==> config.mk <==
export PLATFORM = asap7
export DESIGN_NAME = uart_tx_fifo
export DESIGN_NICKNAME = d
export VERILOG_FILES = /design/src/rtl/uart_tx_fifo.sv
export SDC_FILE = /design/constraint.sdc
export NUM_CORES = 1
export LEC_CHECK = 0
export BUFFER_PORTS_ARGS = -buffer_cell BUFx3_ASAP7_75t_R
export CAP_MARGIN = 20
export CORE_MARGIN = 1.2
export CORE_UTILIZATION = 23
export CORNER = WC
export DETAILED_ROUTE_END_ITERATION = 6
export GPL_TIMING_DRIVEN = 0
export PLACE_DENSITY = 0.37
export SLEW_MARGIN = 20
export SYNTH_ARGS = -nofsm -noshare
export SYNTH_HDL_FRONTEND = slang
export SYNTH_SLANG_ARGS = --single-unit
==> constraint.sdc <==
# times in ps, capacitances in fF
create_clock -name clk -period 585 [get_ports clk]
set_input_delay 58.5 -clock clk [delete_from_list [all_inputs] [get_ports clk]]
set_output_delay 58.5 -clock clk [all_outputs]
set_load 1 [all_outputs]
==> src/rtl/uart_tx_fifo.sv <==
// uart_tx_fifo
//   Byte FIFO plus launch sequencer sitting in front of the UART transmitter.
//   Producers push bytes; the sequencer pops one at a time, strobes it out on
//   data_ready/byte_trans, then waits for the transmitter's done_sig (plus one
//   gap cycle) before the next launch. After reset a holdoff period lets any
//   frame the (non-reset) transmitter is still sending run to completion.
//
// Ports
//   clk, rst       : clock, synchronous active-high reset
//   wr_en, wr_data : enqueue request and byte
//   clr_overflow   : clears the sticky overflow flag (a same-cycle drop wins)
//   full, empty    : occupancy flags derived from level
//   level          : occupancy 0..DEPTH
//   overflow       : sticky, set when a write hits a full FIFO
//   busy           : sequencer not idle (includes the post-reset holdoff)
//   data_ready     : one-cycle launch strobe to the transmitter
//   byte_trans     : byte to the transmitter, stable until the next pop
//   done_sig       : transmitter frame-complete pulse, honoured only in WAIT
module uart_tx_fifo #(
    parameter int DEPTH          = 16,
    parameter int HOLDOFF_CYCLES = 1024
) (
    input  logic                     clk,
    input  logic                     rst,
    input  logic                     wr_en,
    input  logic [7:0]               wr_data,
    input  logic                     clr_overflow,
    output logic                     full,
    output logic                     empty,
    output logic [$clog2(DEPTH):0]   level,
    output logic                     overflow,
    output logic                     busy,
    output logic                     data_ready,
    output logic [7:0]               byte_trans,
    input  logic                     done_sig
);

    localparam int AW = $clog2(DEPTH);
    localparam int LW = AW + 1;
    localparam int CW = (HOLDOFF_CYCLES > 1) ? $clog2(HOLDOFF_CYCLES) : 1;

    typedef enum logic [2:0] {
        ST_HOLD,
        ST_IDLE,
        ST_SEND,
        ST_WAIT,
        ST_GAP
    } state_t;

    state_t          state;
    state_t          state_nxt;
    logic [CW-1:0]   hold_cnt;

    logic [7:0]      mem [DEPTH];
    logic [AW-1:0]   wr_ptr;
    logic [AW-1:0]   rd_ptr;

    logic            wr_ok;
    logic            drop;
    logic            pop;

    assign full  = (level == LW'(DEPTH));
    assign empty = (level == '0);

    // full is taken from the registered level, so a write while full is
    // dropped even when a pop lands on the same edge.
    always_comb begin
        wr_ok     = wr_en && !full;
        drop      = wr_en && full;
        pop       = (state == ST_IDLE) && !empty;
        busy      = (state != ST_IDLE);
        state_nxt = state;
        case (state)
            ST_HOLD: if (hold_cnt == '0) state_nxt = ST_IDLE;
            ST_IDLE: if (!empty)         state_nxt = ST_SEND;
            ST_SEND:                     state_nxt = ST_WAIT;
            ST_WAIT: if (done_sig)       state_nxt = ST_GAP;
            ST_GAP:                      state_nxt = ST_IDLE;
            default:                     state_nxt = ST_HOLD;
        endcase
    end

    always_ff @(posedge clk) begin
        if (rst) begin
            state    <= ST_HOLD;
            hold_cnt <= CW'(HOLDOFF_CYCLES - 1);
        end else begin
            state <= state_nxt;
            if (state == ST_HOLD && hold_cnt != '0)
                hold_cnt <= hold_cnt - 1'b1;
        end
    end

    always_ff @(posedge clk) begin
        if (rst) begin
            wr_ptr     <= '0;
            rd_ptr     <= '0;
            level      <= '0;
            overflow   <= 1'b0;
            data_ready <= 1'b0;
            byte_trans <= '0;
        end else begin
            if (wr_ok)
                wr_ptr <= wr_ptr + 1'b1;
            if (pop) begin
                rd_ptr     <= rd_ptr + 1'b1;
                byte_trans <= mem[rd_ptr];
            end
            data_ready <= pop;
            level      <= level + LW'(wr_ok) - LW'(pop);
            if (drop)
                overflow <= 1'b1;
            else if (clr_overflow)
                overflow <= 1'b0;
        end
    end

    always_ff @(posedge clk) begin
        if (!rst && wr_ok)
            mem[wr_ptr] <= wr_data;
    end

endmodule
==> summary.md <==
| Metric | Value |
|---|---|
| Fraction of layout cells with a size suffix above 1 | `34.53%` |
| CTS H-tree depth | `4` |
| WL per Instance | `roughly 2.7 um` |
| Pleak | `1741 nW` |
| Remaining Overflow, GRT | `0` |
| Drt first pass iters | `3` |
| Syn_nets | `890` |
| Sequential cell area fraction in the yosys report | `42.31%` |
| Max-slew violation count | `0` |
| Worst Setup Path Type | `reg2reg` |
| Largest net degree at the start of global routing | `17` |
| CTS Buffer Depth | `2` |
| Top FF cell, synth | `DFFHQNx1` |
| GP Congestion | `0.5464` |
| Tot GR Track Use | `5.987%` |
| Hold Crit Class | `in2reg` |
| Peak supply drop | `~2700 uV` |
| Worst setup SP type | `register` |
| Max cap viols | `0` |
| Final period util | `96.40%` |
| Synthesized area | `between 100 and 150 sq um` |
| DRC viols | `0` |
| Synthesis Warnings | `1` |
| Core Area | `483.0 sq um` |
| Cells after Synth | `876` |
| Largest cells by area after synthesis | `DFFHQNx1 42%, NAND2x1 9.1%, AO21x1 7.9%, OA211x2 7.6%, NOR2x1 6.5%` |
| Area delta synth->final | `13.90%` |
| Vias in the first global route | `6935` |
| Crit Path Max Fanout | `8` |
| Dpl hpwl | `roughly 2200 um` |
| Hold slack | `9.272 ps` |
| # rows | `~80` |
| Flop and latch count out of synthesis | `164` |
| Die height | `approximately 25 um` |
| Critical Path RT | `686 ps` |
| Post-layout util | `26.66%` |
| Worst Max-Slew Pin Slew | `119.0 ps` |
| Critical path arrival | `around 660 ps` |
| Status | `completed` |
| TritonCTS buffer count | `17` |
| Skew final | `9.450 ps` |
| Starting Density | `23.40%` |
| Fin nets | `about 950` |
| Hold Vio Cnt, Final | `0` |
| First-pass GRT wire length | `4320 um` |
| Starting DRT DRC Count | `about 210` |
| Async SR Flop Fraction | `0%` |
| Total wire length | `3001 um` |
| Clock slew at reported path FFs | `20 ps` |
| Max-slew headroom | `62.82%` |
| Total Neg Setup Slack | `0 ps` |
| Final-report setup violation count | `0` |
| Top cell type's share of synthesized area | `between 40 and 50%` |
| ANT nets after route | `0` |
| Antenna cells | `0` |
| Sink Count | `164` |
| IO Pins | `31` |
| Buffers added on ports | `29` |
| Worst setup EP type | `register` |
| Pwr Density | `6108 mW/mm^2` |
| DIE AREA | `603.6 sq um` |
| Number of library cell types mapped by synthesis | `31` |
| Via count | `between 7000 and 8000` |
| Unrepaired setup endpoints after global routing | `no` |
| Most frequent CP cell | `XNOR2x2` |
| Setup repair bufs after CTS | `0` |
| Crit-path cells | `AND5x2 > OR4x1 > BUFx3 > XNOR2x1 > OR2x2 > FAx1 > XNOR2x2 > XNOR2x2 > AND2x2` |
| CTS tree | `done` |
| Mean Syn Cell Area | `0.1290 sq um` |
| Final min period | `563.9 ps` |
| Area leader, netlist | `DFFHQNx1` |
| Avg Vias per Cell | `6.970` |
| Root buf cell | `BUFx8` |
| Die width | `24.57 um` |
| Fmax | `between 1.5 and 2 GHz` |
| Max stage delay on crit path | `108 ps` |
| CP max stage cell | `DFFHQNx1` |
| Clk Latency, worst-skew pair | `between 100 and 150 ps` |
==> sequential cells by signal, indices dropped and copies added (netlist names), 3 cells and up <==
name and count:
state 3, mem 128, rd_ptr 4, wr_ptr 4, byte_trans 8, level 5, hold_cnt 10
==> critical path, delay by kind of cell (launching register included) <==
kind | cells | cell delay [ps]
XOR/XNOR | 3 | 152
adder cells (fa/ha/maj) | 1 | 52
buffers and inverters | 1 | 43
flip-flops | 1 | 108
AND/OR/NAND/NOR | 4 | 191
==> worst paths after layout <==
| path | to | from | cells after the start | slack, ps |
|---|---|---|---|---|
| max | level[2] | level[2] | 9 | 21 |
| min | overflow | wr_en | 3 | 9 |
| max reg2reg | level[2] | level[2] | 9 | 21 |
| min reg2reg | mem[1][0] | mem[1][0] | 2 | 97 |
==> synthesized netlist by cell type, types with 4 or more instances <==
master    number
AO21x1       102
BUFx2         22
AND2x2        16
OA33x2        16
AND5x1         4
OA211x2       74
DFFHQNx1     164
XNOR2x2        7
AOI21x1        4
OR2x2          4
BUFx6f        11
NOR2x1        84
INVx1         94
NAND2x1      117
OR4x1          9
BUFx3         39
OR3x1         10
AND3x1        14
OA21x2        50
AND4x1        10
XOR2x2         7
==> power by group <==
group / total (mW) / leakage, nW / switching (mW) / internal, mW
clock: 0.318 / 158 / 0.118 / 0.200
combinational: 0.126 / 1060 / 0.0497 / 0.0755
sequential: 0.342 / 519 / 0.0248 / 0.317
==> area by class of cell <==
type                       count  area, sq um
tap                          162        4.724
multi-input combinational    540        53.52
sequential                   164        47.82
fill                        2175        354.3
clock buffer                  24        6.809
clock inverter                 8       0.6998
inverter                      97        4.287
timing repair buffer          42        3.485
buffer                        75        7.407
==> timing repair <==
item | CTS | global route
endpoints found under the hold margin | 52 | 0
gates resized for setup | 0 | 0
setup endpoints to repair | 0 | 0
hold buffers | 13 | 0
==> per-stage QoR <==
stage	cells	power (mW)	instance area [sq um]	worst slack, ps
finish	1112	0.7864	128.8	21.09
global route	1112	0.8112	128.8	6.698
CTS	1112	0.7934	128.8	17.87
detailed placement	1067	0.4759	120.3	12.42
global placement	1067	0.4765	120.3	9.502
floorplan	876	0.4523	113.0	42.40
==> logic make-up after synthesis <==
kind of cell    share of synthesized area, %
compound gates                         23.38
fa+ha+maj                             0.1806
simple gates                           21.49
xor+xnor                               2.296
flops                                  42.31
buf+inv                                10.34
==> layer usage <==
metal	up-vias	wire, um	GRT usage (%)
M1	3041	-	-
M4	33	135	1.619
M3	240	1400	11.46
M6	0	0	0
M5	0	34	1.064
M2	4437	1430	15.03
M7	-	0	0
==> cell usage in the layout (no fill, tap or decap), types with 2 or more instances in the layout <==
cell      count
AND5x1        4
OA33x2       16
BUFx6f       11
OA21x2       50
OR3x1        10
DFFHQNx1    164
AOI211x1      3
XOR2x2        7
INVx3         5
INVx1        94
BUFx12f       3
BUFx16f      16
AND2x2       16
XNOR2x1       2
INVx6         2
AO21x1      102
AND3x1       14
OA211x2      74
NAND2x1     117
AND4x1       10
BUFx4f        3
XNOR2x2       7
BUFx3        68
OR2x2         4
INVx2         3
NOR2x1       84
BUFx24        2
OAI21x1       2
AOI21x1       4
BUFx2        36
OR4x1         9
Power figures use the tool's default switching activity.
